`config.mk`:
```
export PLATFORM = ihp-sg13g2
export DESIGN_NAME = keypad_box_scanner
export DESIGN_NICKNAME = d
export VERILOG_FILES = /design/src/rtl/keypad_box_scanner.sv
export SDC_FILE = /design/constraint.sdc
export NUM_CORES = 1
export LEC_CHECK = 0
export ABC_CLOCK_PERIOD_IN_PS = 2100
export BUFFER_PORTS_ARGS = -buffer_cell sg13g2_buf_4
export CORE_MARGIN = 30
export CORE_UTILIZATION = 60
export DETAILED_ROUTE_END_ITERATION = 7
export GPL_ROUTABILITY_DRIVEN = 0
export PLACE_DENSITY_LB_ADDON = 0.1
export RECOVER_POWER = 25
export SYNTH_ARGS = -nofsm -noshare
export SYNTH_HDL_FRONTEND = slang
export SYNTH_SLANG_ARGS = --single-unit
```
`constraint.sdc`:
```
create_clock -name clk -period 2.1 [get_ports clk]
set_clock_uncertainty 0.05 [all_clocks]
set_input_delay 0.21 -clock clk [delete_from_list [all_inputs] [get_ports clk]]
set_output_delay 0.21 -clock clk [all_outputs]
set_load 0.005 [all_outputs]
```
`src/rtl/keypad_box_scanner.sv`:
```
// Keypad box scanner: drives the 3x3 keypad columns one at a time, synchronises the
// asynchronous rows, debounces every key independently and reports the result as a
// registered, level-valued box[8:0] plus a one-cycle box_changed pulse.
module keypad_box_scanner #(
  parameter int unsigned SCAN_DIV       = 50000,
  parameter int unsigned DEBOUNCE_SCANS = 8
) (
  input  logic       clk,
  input  logic       rst,
  input  logic [2:0] row_n,
  output logic [2:0] col_n,
  output logic [8:0] box,
  output logic       box_changed
);

  localparam int unsigned DwellW = (SCAN_DIV > 1) ? $clog2(SCAN_DIV) : 1;
  localparam int unsigned CntW   = (DEBOUNCE_SCANS > 0) ? $clog2(DEBOUNCE_SCANS + 1) : 1;
  localparam logic [DwellW-1:0] DwellLast = DwellW'(SCAN_DIV - 1);
  localparam logic [CntW-1:0]   CntLast   = CntW'(DEBOUNCE_SCANS - 1);

  typedef enum logic [1:0] {StCol0, StCol1, StCol2} col_state_e;

  col_state_e        state_q, state_d;
  logic [DwellW-1:0] dwell_q, dwell_d;
  logic [2:0]        row_meta_q;
  logic [2:0]        rs_q;
  logic [8:0]        box_q, box_d;
  logic              changed_q, changed_d;
  logic              sample_edge;
  logic [2:0]        col_sel;
  logic [8:0]        flip_vec;

  // Column scan: dwell counter and column sequencing.
  always_comb begin
    state_d     = state_q;
    sample_edge = (dwell_q == DwellLast);
    dwell_d     = sample_edge ? '0 : dwell_q + DwellW'(1);
    col_n       = 3'b110;
    unique case (state_q)
      StCol0: begin
        col_n = 3'b110;
        if (sample_edge) state_d = StCol1;
      end
      StCol1: begin
        col_n = 3'b101;
        if (sample_edge) state_d = StCol2;
      end
      StCol2: begin
        col_n = 3'b011;
        if (sample_edge) state_d = StCol0;
      end
      default: begin
        col_n   = 3'b110;
        state_d = StCol0;
      end
    endcase
  end

  // One-hot (active high) view of the driven column.
  assign col_sel = ~col_n;

  // Per-key debounce; only keys in the driven column are evaluated on the sample edge.
  for (genvar r = 0; r < 3; r++) begin : g_row
    for (genvar c = 0; c < 3; c++) begin : g_col
      logic [CntW-1:0] cnt_q, cnt_d;
      logic            pressed;
      logic            toggle;

      assign pressed = ~rs_q[r];

      // Next counter value and flip decision for this key.
      always_comb begin
        cnt_d  = cnt_q;
        toggle = 1'b0;
        if (sample_edge && col_sel[c]) begin
          if (pressed == box_q[3*r+c]) begin
            cnt_d = '0;
          end else if (cnt_q == CntLast) begin
            cnt_d  = '0;
            toggle = 1'b1;
          end else begin
            cnt_d = cnt_q + CntW'(1);
          end
        end
      end

      // Debounce counter register.
      always_ff @(posedge clk) begin
        if (rst) begin
          cnt_q <= '0;
        end else begin
          cnt_q <= cnt_d;
        end
      end

      assign flip_vec[3*r+c] = toggle;
    end
  end

  // A flip always moves the bit to the sampled value, so XOR is sufficient.
  always_comb begin
    box_d     = box_q ^ flip_vec;
    changed_d = |flip_vec;
  end

  // State, synchroniser and output registers.
  always_ff @(posedge clk) begin
    if (rst) begin
      state_q    <= StCol0;
      dwell_q    <= '0;
      row_meta_q <= 3'b111;
      rs_q       <= 3'b111;
      box_q      <= '0;
      changed_q  <= 1'b0;
    end else begin
      state_q    <= state_d;
      dwell_q    <= dwell_d;
      row_meta_q <= row_n;
      rs_q       <= row_meta_q;
      box_q      <= box_d;
      changed_q  <= changed_d;
    end
  end

  assign box         = box_q;
  assign box_changed = changed_q;

endmodule

```
==> reports/qor.txt, run 1 <==
Status: finished, violations left
Violated checks: max-fanout violations
WP data arrival: 1.87 ns
Worst setup EP type: register
Tap cells: 0
Hold crit path type: reg2reg
Routed len/inst: 20.8 um
Max-fanout violation count: 1
Area leader, netlist: dfrbpq_1
PwrDens: 358 mW/mm2
Horiz. Die Dim: 165 um
Fillers: 480
Cell breakdown of the critical path: or4_1 -> nor4_2 -> nand4_1 -> or4_1 -> a21oi_1
Dpl hpwl: 8130 um
Post-route ant nets: 0
Total gr overflow: 0
Vias per inst: 5.76
Yosys top cell area share: 51.5%
Post-CTS Setup Bufs: 0
DP Area: 0.00741 mm2
Avg Cell Area, Syn: 16.6 um2
Sequential area share after synthesis: 51.5%
# IOs: 18
Distinct cell type count after synthesis: 31
Total iterations of the first detailed-routing run: 4
VDD IR max: 2.92 mV
Final Util: 73.8%
Final hold vios: 0
Post-route cell area: 0.00792 mm2
Critical path fanouts, max: 7
Power, Total: 2.83 mW
Largest net degree at the start of global routing: 17
Buffers on Ports: 17
Share of cells above drive strength 1: 5.59%
Diode count: 0
Worst rel slew slack: 83.6%
Crit path required time: 2.26 ns
Crit path kind: reg2reg
Final nets: 516
WP buf/inv: 0
Synth area leaders: dfrbpq_1 (51%), a21oi_1 (5.4%), xnor2_1 (4.1%)
CP most frequent cell: or4_1
CTS Buffer Depth: 2
Area growth syn-to-layout: 18.9%
Kind of cell adding the most delay to the critical path: simple AND/OR/NAND/NOR gates
Die ar.: 0.0273 mm2
Yosys warnings: 1
Crit share post-route: 81.5%
Max-slew violations: 0
First-pass GRT wire length: 17,800 um
CTS Buf Count: 17
Setup TNS: 0 ns
Initial antenna violation count: 0
Later-pin clock latency in the skew report: 0.34 ns
Cell Rows: 27
Initial core utilization: 62.1%
CTS tree: done
Startpoint Class: register
Clock sink total: 70
Post-cts sizing count: 0
Vias in the first global route: 3,042
Clk Tree Root Cell: buf_4
Minimum clock period: 1.71 ns
Die Ht: 165 um
Iter 0 DRT Violations: 197
Ys flop type: dfrbpq_1
Max Cap Viol: 0
Core Area: 0.0107 mm2
Setup-failing EPs final: 0
Synth Register Bits: 70
DR DRC count: 0
Worst slew pin tran: 0.412 ns
Routed vias: 2,989
Syn Inst Count: 401
# H-tree levels: 4
RSZ-0062 raised after global routing: false
Total Routing Usage GR: 5.73%
Max stage delay cell, worst path: nand4_1
Mapped Area: 0.00666 mm2
P_leak: 215 nW
Max incr delay on CP: 0.40 ns
Fmax achieved: 585 MHz
Worst-path clk slew: 0.03 ns
Routed Wire Length: 10,800 um
-- metrics by stage --
stage | hold slack, ns | instances | setup WS (ns)
after CTS | 0.227 | 519 | 0.422
after floorplan | 0.195 | 470 | 0.731
after global placement | 0.211 | 488 | 0.443
after global routing | 0.233 | 519 | 0.309
final | 0.225 | 519 | 0.390
after detailed placement | 0.218 | 488 | 0.431
-- synth_stat cells, drive strengths merged (12+ instances only) --
library cell  count
a21oi            40
nor2             37
or4              12
o21ai            19
nand2b           12
xnor2            19
nand3            18
xor2             17
inv              21
nand4            19
nor2b            14
nor3             13
nand2            29
buf              16
dfrbpq           70
-- layout make-up --
class | instances | area (um2) | share of cell area, %
clock inverters | 10 | 54.4 | 0.687
multi-input cells | 293 | 2990 | 37.8
flip-flops and latches | 70 | 3430 | 43.3
tie cells | 70 | 508 | 6.42
repair buffers | 38 | 428 | 5.41
inverters | 21 | 114 | 1.44
clock buffers | 17 | 392 | 4.95
-- per-layer routing --
metal	wire length, um	share of wire [%]	GRT usage [%]	up-vias
Metal1	-	-	-	1592
Metal5	4	0.037	0	-
Metal2	5920	55	14.8	1335
Metal3	4540	42	8.62	60
Metal4	355	3.3	0.219	2
-- registers in the layout (all words and copies together), names as in the netlist --
signal             cells
row_meta_q             3
state_q                2
box                    9
dwell_q               16
box_changed            1
rs_q                   3
g_row.g_col.cnt_q     36
-- worst paths after layout --
check / slack (ns) / from / end / depth (start not counted)
setup / recovery: 0.39 / dwell_q[11] / g_row[2].g_col[2].cnt_q[2] / 5
hold / removal: 0.22 / state_q[1] / state_q[0] / 1
setup reg to reg: 0.39 / dwell_q[11] / g_row[2].g_col[2].cnt_q[2] / 5
hold reg to reg: 0.22 / state_q[1] / state_q[0] / 1
-- where the power goes --
| group | total (mW) | internal, mW | switching [mW] |
|---|---|---|---|
| registers | 1.81 | 1.80 | 0.00774 |
| logic | 0.0633 | 0.0228 | 0.0404 |
| clock network | 0.958 | 0.588 | 0.370 |
-- timing repair --
item | in CTS | in global routing
hold endpoints to repair | 5 | 0
setup endpoints to repair | 0 | 0
hold buffers | 4 | 0
-- cells in the final DEF, fill, tap and decap left out, types with 14 or more instances in the layout --
cell,netlist,final
nand4_1,19,19
buf_8,0,16
xnor2_1,19,19
o21ai_1,19,19
buf_1,15,18
nand3_1,18,18
nor2_1,37,37
nor2b_1,14,14
tiehi,1,70
a21oi_1,40,40
dfrbpq_1,70,70
xor2_1,17,17
inv_1,21,31
nand2_1,28,28
-- logic make-up after synthesis --
| family | synth area share (%) |
|---|---|
| AO/OA/AOI/OAI | 8.61 |
| XOR/XNOR | 7.85 |
| buffers and inverters | 3.49 |
| flip-flops | 51.5 |
| multiplexers | 0.545 |
| other | 0.109 |
| AND/OR/NAND/NOR | 27.9 |
-- worst register-to-register path, stage delays in order, from the launching register on --
cell	delay, ns
dfrbpq_1	0.21
or4_1	0.23
nor4_2	0.34
nand4_1	0.40
or4_1	0.28
a21oi_1	0.08
(Power assumes the default switching activity.)
==> run 2, diff against run 1 <==
--- a/config.mk
+++ b/config.mk
@@ -5,10 +5,11 @@
 export SDC_FILE = /design/constraint.sdc
 export NUM_CORES = 1
 export LEC_CHECK = 0
-export ABC_CLOCK_PERIOD_IN_PS = 2100
+export ABC_AREA = 1
+export ABC_CLOCK_PERIOD_IN_PS = 1800
 export BUFFER_PORTS_ARGS = -buffer_cell sg13g2_buf_4
 export CORE_MARGIN = 30
-export CORE_UTILIZATION = 60
+export CORE_UTILIZATION = 59
 export DETAILED_ROUTE_END_ITERATION = 7
 export GPL_ROUTABILITY_DRIVEN = 0
 export PLACE_DENSITY_LB_ADDON = 0.1
==> constraint.sdc (replaced) <==
create_clock -name clk -period 1.8 [get_ports clk]
set_clock_uncertainty 0.05 [all_clocks]
set_input_delay 0.18 -clock clk [delete_from_list [all_inputs] [get_ports clk]]
set_output_delay 0.18 -clock clk [all_outputs]
set_load 0.005 [all_outputs]
==> run 2 against run 1 <==
Effect of this change:
- non-clock buffer count decreased by 2
- highest routed layer is now Metal4
- combinational power increased by 9.2%
- synthesized cell count decreased by 7.5%
- cell area decreased by 9.1%
- critical endpoint is now dwell_q[15]
- sequential share of layout area increased by 4.4 points
- clock-buffer cell count unchanged
- core utilization decreased by 0.13 points
- worst setup slack got worse by 0.19 ns
- critical path type unchanged
- register-to-register slack got worse by 0.19 ns
- the run still ends with max-fanout violations unresolved
- largest power group unchanged
- via count decreased by 15%
==> reports/qor.txt, run 2 <==
WP data arrival: 1.75 ns
Max-slew violations: 0
Max stage delay cell, worst path: dfrbpq_1
Synth area leaders: dfrbpq_1 (58%), nor2_1 (5.8%), inv_1 (5.6%)
Vias per inst: 5.15
CP most frequent cell: nor3_2
Yosys top cell area share: 58.0%
Routed vias: 2,539
Core Area: 0.00977 mm2
Syn Inst Count: 371
Fraction of the mapped netlist area in simple logic gates: 24.0%
Area growth syn-to-layout: 21.8%
P_leak: 198 nW
Final hold vios: 0
Largest register FFs: 36
Fillers: 433
VDD IR max: 3.30 mV
Setup TNS: 0 ns
Top reg by flops: g_row.g_col.cnt_q
Total iterations of the first detailed-routing run: 4
Setup-failing EPs final: 0
Area leader, netlist: dfrbpq_1
Worst slew pin tran: 0.243 ns
Total Routing Usage GR: 4.89%
Diode count: 0
Later-pin clock latency in the skew report: 0.33 ns
Crit path kind: reg2reg
Largest net degree at the start of global routing: 17
Worst-path clk slew: 0.03 ns
Tap cells: 0
Minimum clock period: 1.60 ns
Startpoint Class: register
WP buf/inv: 0
Avg Cell Area, Syn: 15.9 um2
Max Cap Viol: 0
RSZ-0062 raised after global routing: false
Most frequent cells in the layout: inv_1 (71), dfrbpq_1 (70), tiehi (70)
Critical path fanouts, max: 5
Initial core utilization: 60.5%
Synth Register Bits: 70
CTS Buf Count: 17
Routed Wire Length: 8730 um
Post-cts sizing count: 0
# H-tree levels: 4
Dpl hpwl: 6550 um
Share of cells above drive strength 1: 5.48%
Iter 0 DRT Violations: 108
Clock sink total: 70
Violated checks: max-fanout violations
Post-route ant nets: 0
Cell Rows: 26
Buffers on Ports: 17
Mux contribution to synthesized area: 0%
Most common cell in the synthesized netlist: dfrbpq_1
Status: finished, violations left
Commonest cells post-synth: dfrbpq_1 (70), inv_1 (61), nor2_1 (47), nand2_1 (35), nor3_1 (33)
Worst rel slew slack: 90.3%
First-pass GRT wire length: 14,500 um
CTS tree: done
Crit path required time: 1.95 ns
Max incr delay on CP: 0.21 ns
Commonest non-fill, non-tap cell in the layout: inv_1
Mapped Area: 0.00591 mm2
# IOs: 18
Initial antenna violation count: 0
Yosys warnings: 1
Fmax achieved: 624 MHz
Routed len/inst: 17.7 um
Distinct cell type count after synthesis: 20
Clk Tree Root Cell: buf_4
Power, Total: 3.28 mW
PwrDens: 455 mW/mm2
Die ar.: 0.0256 mm2
Sequential area share after synthesis: 58.0%
Complex-gate fraction of the synthesized area: 8.48%
Die Ht: 160 um
Max-fanout violation count: 1
Total gr overflow: 0
CTS Buffer Depth: 2
Largest family of logic cells by synthesized area: simple AND/OR/NAND/NOR gates
Hold crit path type: reg2reg
Final nets: 490
Ys flop type: dfrbpq_1
Vias in the first global route: 2,523
Horiz. Die Dim: 160 um
Worst setup EP type: register
XOR/XNOR Fraction of Synth Area: 2.46%
Crit share post-route: 89.0%
Cell breakdown of the critical path: nand2_2 -> nor3_2 -> nand4_1 -> nor3_2 -> nand4_1 -> nor3_2 -> nand3_1 -> a21oi_1
DR DRC count: 0
Kind of cell adding the most delay to the critical path: simple AND/OR/NAND/NOR gates
-- run 2: through the flow --
stage,cell area (um2),utilization [%],instances,worst slack [ns],hold WS [ns]
final,7190,73.7,493,0.198,0.213
after global routing,7190,73.7,493,0.0297,0.227
after CTS,7190,73.6,491,0.0554,0.215
after detailed placement,6680,68.4,460,0.0826,0.206
after global placement,6680,68.4,460,0.144,0.204
after floorplan,6410,-,440,0.454,0.203
-- run 2: kinds of logic (layout without fill, tap and decap cells) --
| family | count (synthesis) | after routing |
|---|---|---|
| other cells | 1 | 70 |
| buf+inv | 71 | 124 |
| flops | 70 | 70 |
| compound gates | 51 | 51 |
| simple gates | 168 | 168 |
| xor+xnor | 10 | 10 |
-- run 2: final cells by class --
cell class	count	area (um2)	share of cell area (%)
clock buffers	17	392	5.45
repair buffers	36	414	5.75
inverters	61	332	4.62
tie cells	70	508	7.06
flip-flops and latches	70	3430	47.7
clock inverters	10	54.4	0.757
multi-input cells	229	2060	28.7
-- run 2: repair_timing --
item,in CTS,in global routing
hold buffers,4,0
setup buffers,0,2
endpoints found under the setup margin,0,17
endpoints found under the hold margin,7,0
-- run 2: final timing paths --
path	start	endpoint	slack, ns	cells after the start
setup / recovery	dwell_q[0]	dwell_q[15]	0.20	8
hold / removal	row_meta_q[0]	rs_q[0]	0.21	1
setup reg to reg	dwell_q[0]	dwell_q[15]	0.20	8
hold reg to reg	row_meta_q[0]	rs_q[0]	0.21	1
-- run 2: routing by layer --
metal	vias up	wire, um	GRT usage (%)
Metal2	1096	4830	12.5
Metal4	0	187	0
Metal1	1414	-	-
Metal5	-	0	0
Metal3	29	3720	7.61
-- run 2: power by group --
part	switching, mW	internal, mW	total, mW
combinational	0.0468	0.0222	0.0691
sequential	0.00508	2.10	2.11
clock	0.414	0.685	1.10
-- run 2: worst reg2reg max path: cells and delay by family, from the launching register on --
family           cells  stage delay, ns
AND/OR/NAND/NOR      7            1.12
flip-flops           1            0.21
AO/OA/AOI/OAI        1            0.09
==> run 3, diff against run 2 <==
--- a/config.mk
+++ b/config.mk
@@ -8,8 +8,10 @@
 export ABC_AREA = 1
 export ABC_CLOCK_PERIOD_IN_PS = 1800
 export BUFFER_PORTS_ARGS = -buffer_cell sg13g2_buf_4
+export CELL_PAD_IN_SITES_DETAIL_PLACEMENT = 1
+export CELL_PAD_IN_SITES_GLOBAL_PLACEMENT = 2
 export CORE_MARGIN = 30
-export CORE_UTILIZATION = 59
+export CORE_UTILIZATION = 40
 export DETAILED_ROUTE_END_ITERATION = 7
 export GPL_ROUTABILITY_DRIVEN = 0
 export PLACE_DENSITY_LB_ADDON = 0.1
==> run 3 against run 2 <==
Effect of this change:
- the flow still finishes with violations (max-fanout violations)
- first-iteration DRC count fell by 39%
- non-clock buffer count rose by 1
- largest cell class unchanged
- combinational power is essentially flat
- global-route usage down 0.72 points
- flip-flop and latch count did not move
- worst hold slack better by 0.0048 ns
- routed wire length grew 8.1%
==> reports/qor.txt, run 3 (synthesis gave the netlist of run 2 again) <==
Final Util: 49.2%
Max stage delay cell, worst path: nand3_1
Critical path fanouts, max: 7
Largest register FFs: 36
Max incr delay on CP: 0.27 ns
Max-slew violations: 0
Most frequent cells in the layout: inv_1 (71), dfrbpq_1 (70), tiehi (70)
Multi-input gate area: 0.00206 mm2
Cell breakdown of the critical path: nand2_2 -> nor3_2 -> nand3_1 -> nor2_1 -> inv_1 -> nor2b_1 -> nor2_1 -> nor3_1
Top reg by flops: g_row.g_col.cnt_q
Hold path depth: 1
Max Cap Viol: 0
Total gr overflow: 0
Startpoint Class: register
Die Ht: 182 um
Post-CTS Setup Bufs: 0
Cell Rows: 32
Horiz. Die Dim: 182 um
Crit path kind: reg2reg
Crit path required time: 1.95 ns
Setup TNS: 0 ns
Initial core utilization: 40.4%
Die ar.: 0.0330 mm2
Tap cells: 0
# H-tree levels: 4
Vias in the first global route: 2,761
CTS Buffer Depth: 2
Worst-path clk slew: 0.03 ns
Hold crit path type: reg2reg
VDD IR max: 5.18 mV
Violated checks: max-fanout violations
Setup-failing EPs final: 0
Status: finished, violations left
Later-pin clock latency in the skew report: 0.33 ns
DR DRC count: 0
Largest net degree at the start of global routing: 17
Total iterations of the first detailed-routing run: 4
Worst slew pin tran: 0.244 ns
Core Area: 0.0146 mm2
Fmax achieved: 628 MHz
P_leak: 443 nW
Reg area: 0.00343 mm2
Crit share post-route: 88.4%
Hold Crit Start: row_meta_q[1]
Worst R2R End: g_row[1].g_col[2].cnt_q[1]
Routed len/inst: 19.1 um
Clock sink total: 70
Final WS setup: 0.209 ns
Register-to-Register Path Depth: 8
Final hold vios: 0
Max-fanout violation count: 1
Clk Tree Root Cell: buf_4
Worst rel slew slack: 90.3%
Commonest non-fill, non-tap cell in the layout: inv_1
Routed vias: 2,481
Vias per inst: 5.02
Initial antenna violation count: 0
Reg2Reg Setup Slack: 0.21 ns
Final nets: 491
CTS tree: done
Final non-filler cell total: 494
Share of cells above drive strength 1: 5.47%
First-pass GRT wire length: 16,000 um
Hold endpoint: rs_q[1]
CTS Buf Count: 17
Fillers: 1,038
RSZ-0062 raised after global routing: false
PwrDens: 459 mW/mm2
Total Routing Usage GR: 4.16%
WP data arrival: 1.74 ns
Minimum clock period: 1.59 ns
Buffers on Ports: 17
Pre-CTS setup slack: 0.183 ns
Dpl cells: 463
R2r startpoint: dwell_q[0]
Area growth syn-to-layout: 21.9%
Dpl hpwl: 7310 um
Diode count: 0
CP most frequent cell: nor2_1
Post-route ant nets: 0
Routed Wire Length: 9440 um
Power, Total: 3.30 mW
Iter 0 DRT Violations: 66
# IOs: 18
Worst setup EP type: register
-- run 3: cell types whose count changed in the layout (fill, tap and decap cells not counted) --
cell   before  now
buf_1      16   17
-- run 3: worst max-delay path, delay by kind of cell, from the launching register on --
kind	cells	cell delay, ns
flip-flops	1	0.20
AND/OR/NAND/NOR	7	1.00
buffers and inverters	1	0.20
-- run 3: final cells by class --
cell class              count  share of cell area (%)
repair buffers             37                    5.85
inverters                  61                    4.61
clock buffers              17                    5.44
flip-flops and latches     70                    47.6
multi-input cells         229                    28.7
clock inverters            10                   0.756
tie cells                  70                    7.05
-- run 3: worst max path at each step --
| stage | start | endpoint | cells past startpoint |
|---|---|---|---|
| final | dwell_q[0] | g_row[1].g_col[2].cnt_q[1] | 8 |
| after global routing | dwell_q[9] | g_row[1].g_col[2].cnt_q[1] | 9 |
| after CTS | dwell_q[0] | g_row[1].g_col[2].cnt_q[1] | 8 |
| after detailed placement | dwell_q[0] | g_row[1].g_col[2].cnt_q[1] | 8 |
| after global placement | dwell_q[0] | g_row[0].g_col[2].cnt_q[1] | 7 |
| after floorplan | dwell_q[0] | dwell_q[15] | 8 |
-- run 3: power breakdown --
group	internal (mW)	switching, mW
logic	0.0222	0.0472
clock network	0.686	0.440
registers	2.10	0.00474
total	2.81	0.492
-- run 3: stage by stage --
stage          cell area (um2)  hold slack [ns]
3_5_place_dp              6700            0.210
4_1_cts                   7210            0.220
5_1_grt                   7200            0.230
6_report                  7200            0.218
2_1_floorplan             6410            0.203
3_3_place_gp              6700            0.209
-- run 3: metal layers --
| layer | track usage (%) | vias to the layer above | wire [um] |
|---|---|---|---|
| Metal2 | 10.1 | 1054 | 5140 |
| Metal3 | 6.90 | 12 | 4230 |
| Metal5 | 0 | - | 0 |
| Metal4 | 0 | 0 | 60 |
| Metal1 | - | 1415 | - |
-- run 3: what timing repair did --
item                      in CTS  in global routing
hold buffers                   4                  0
hold endpoints to repair       9                  0
resized for setup              0                  0
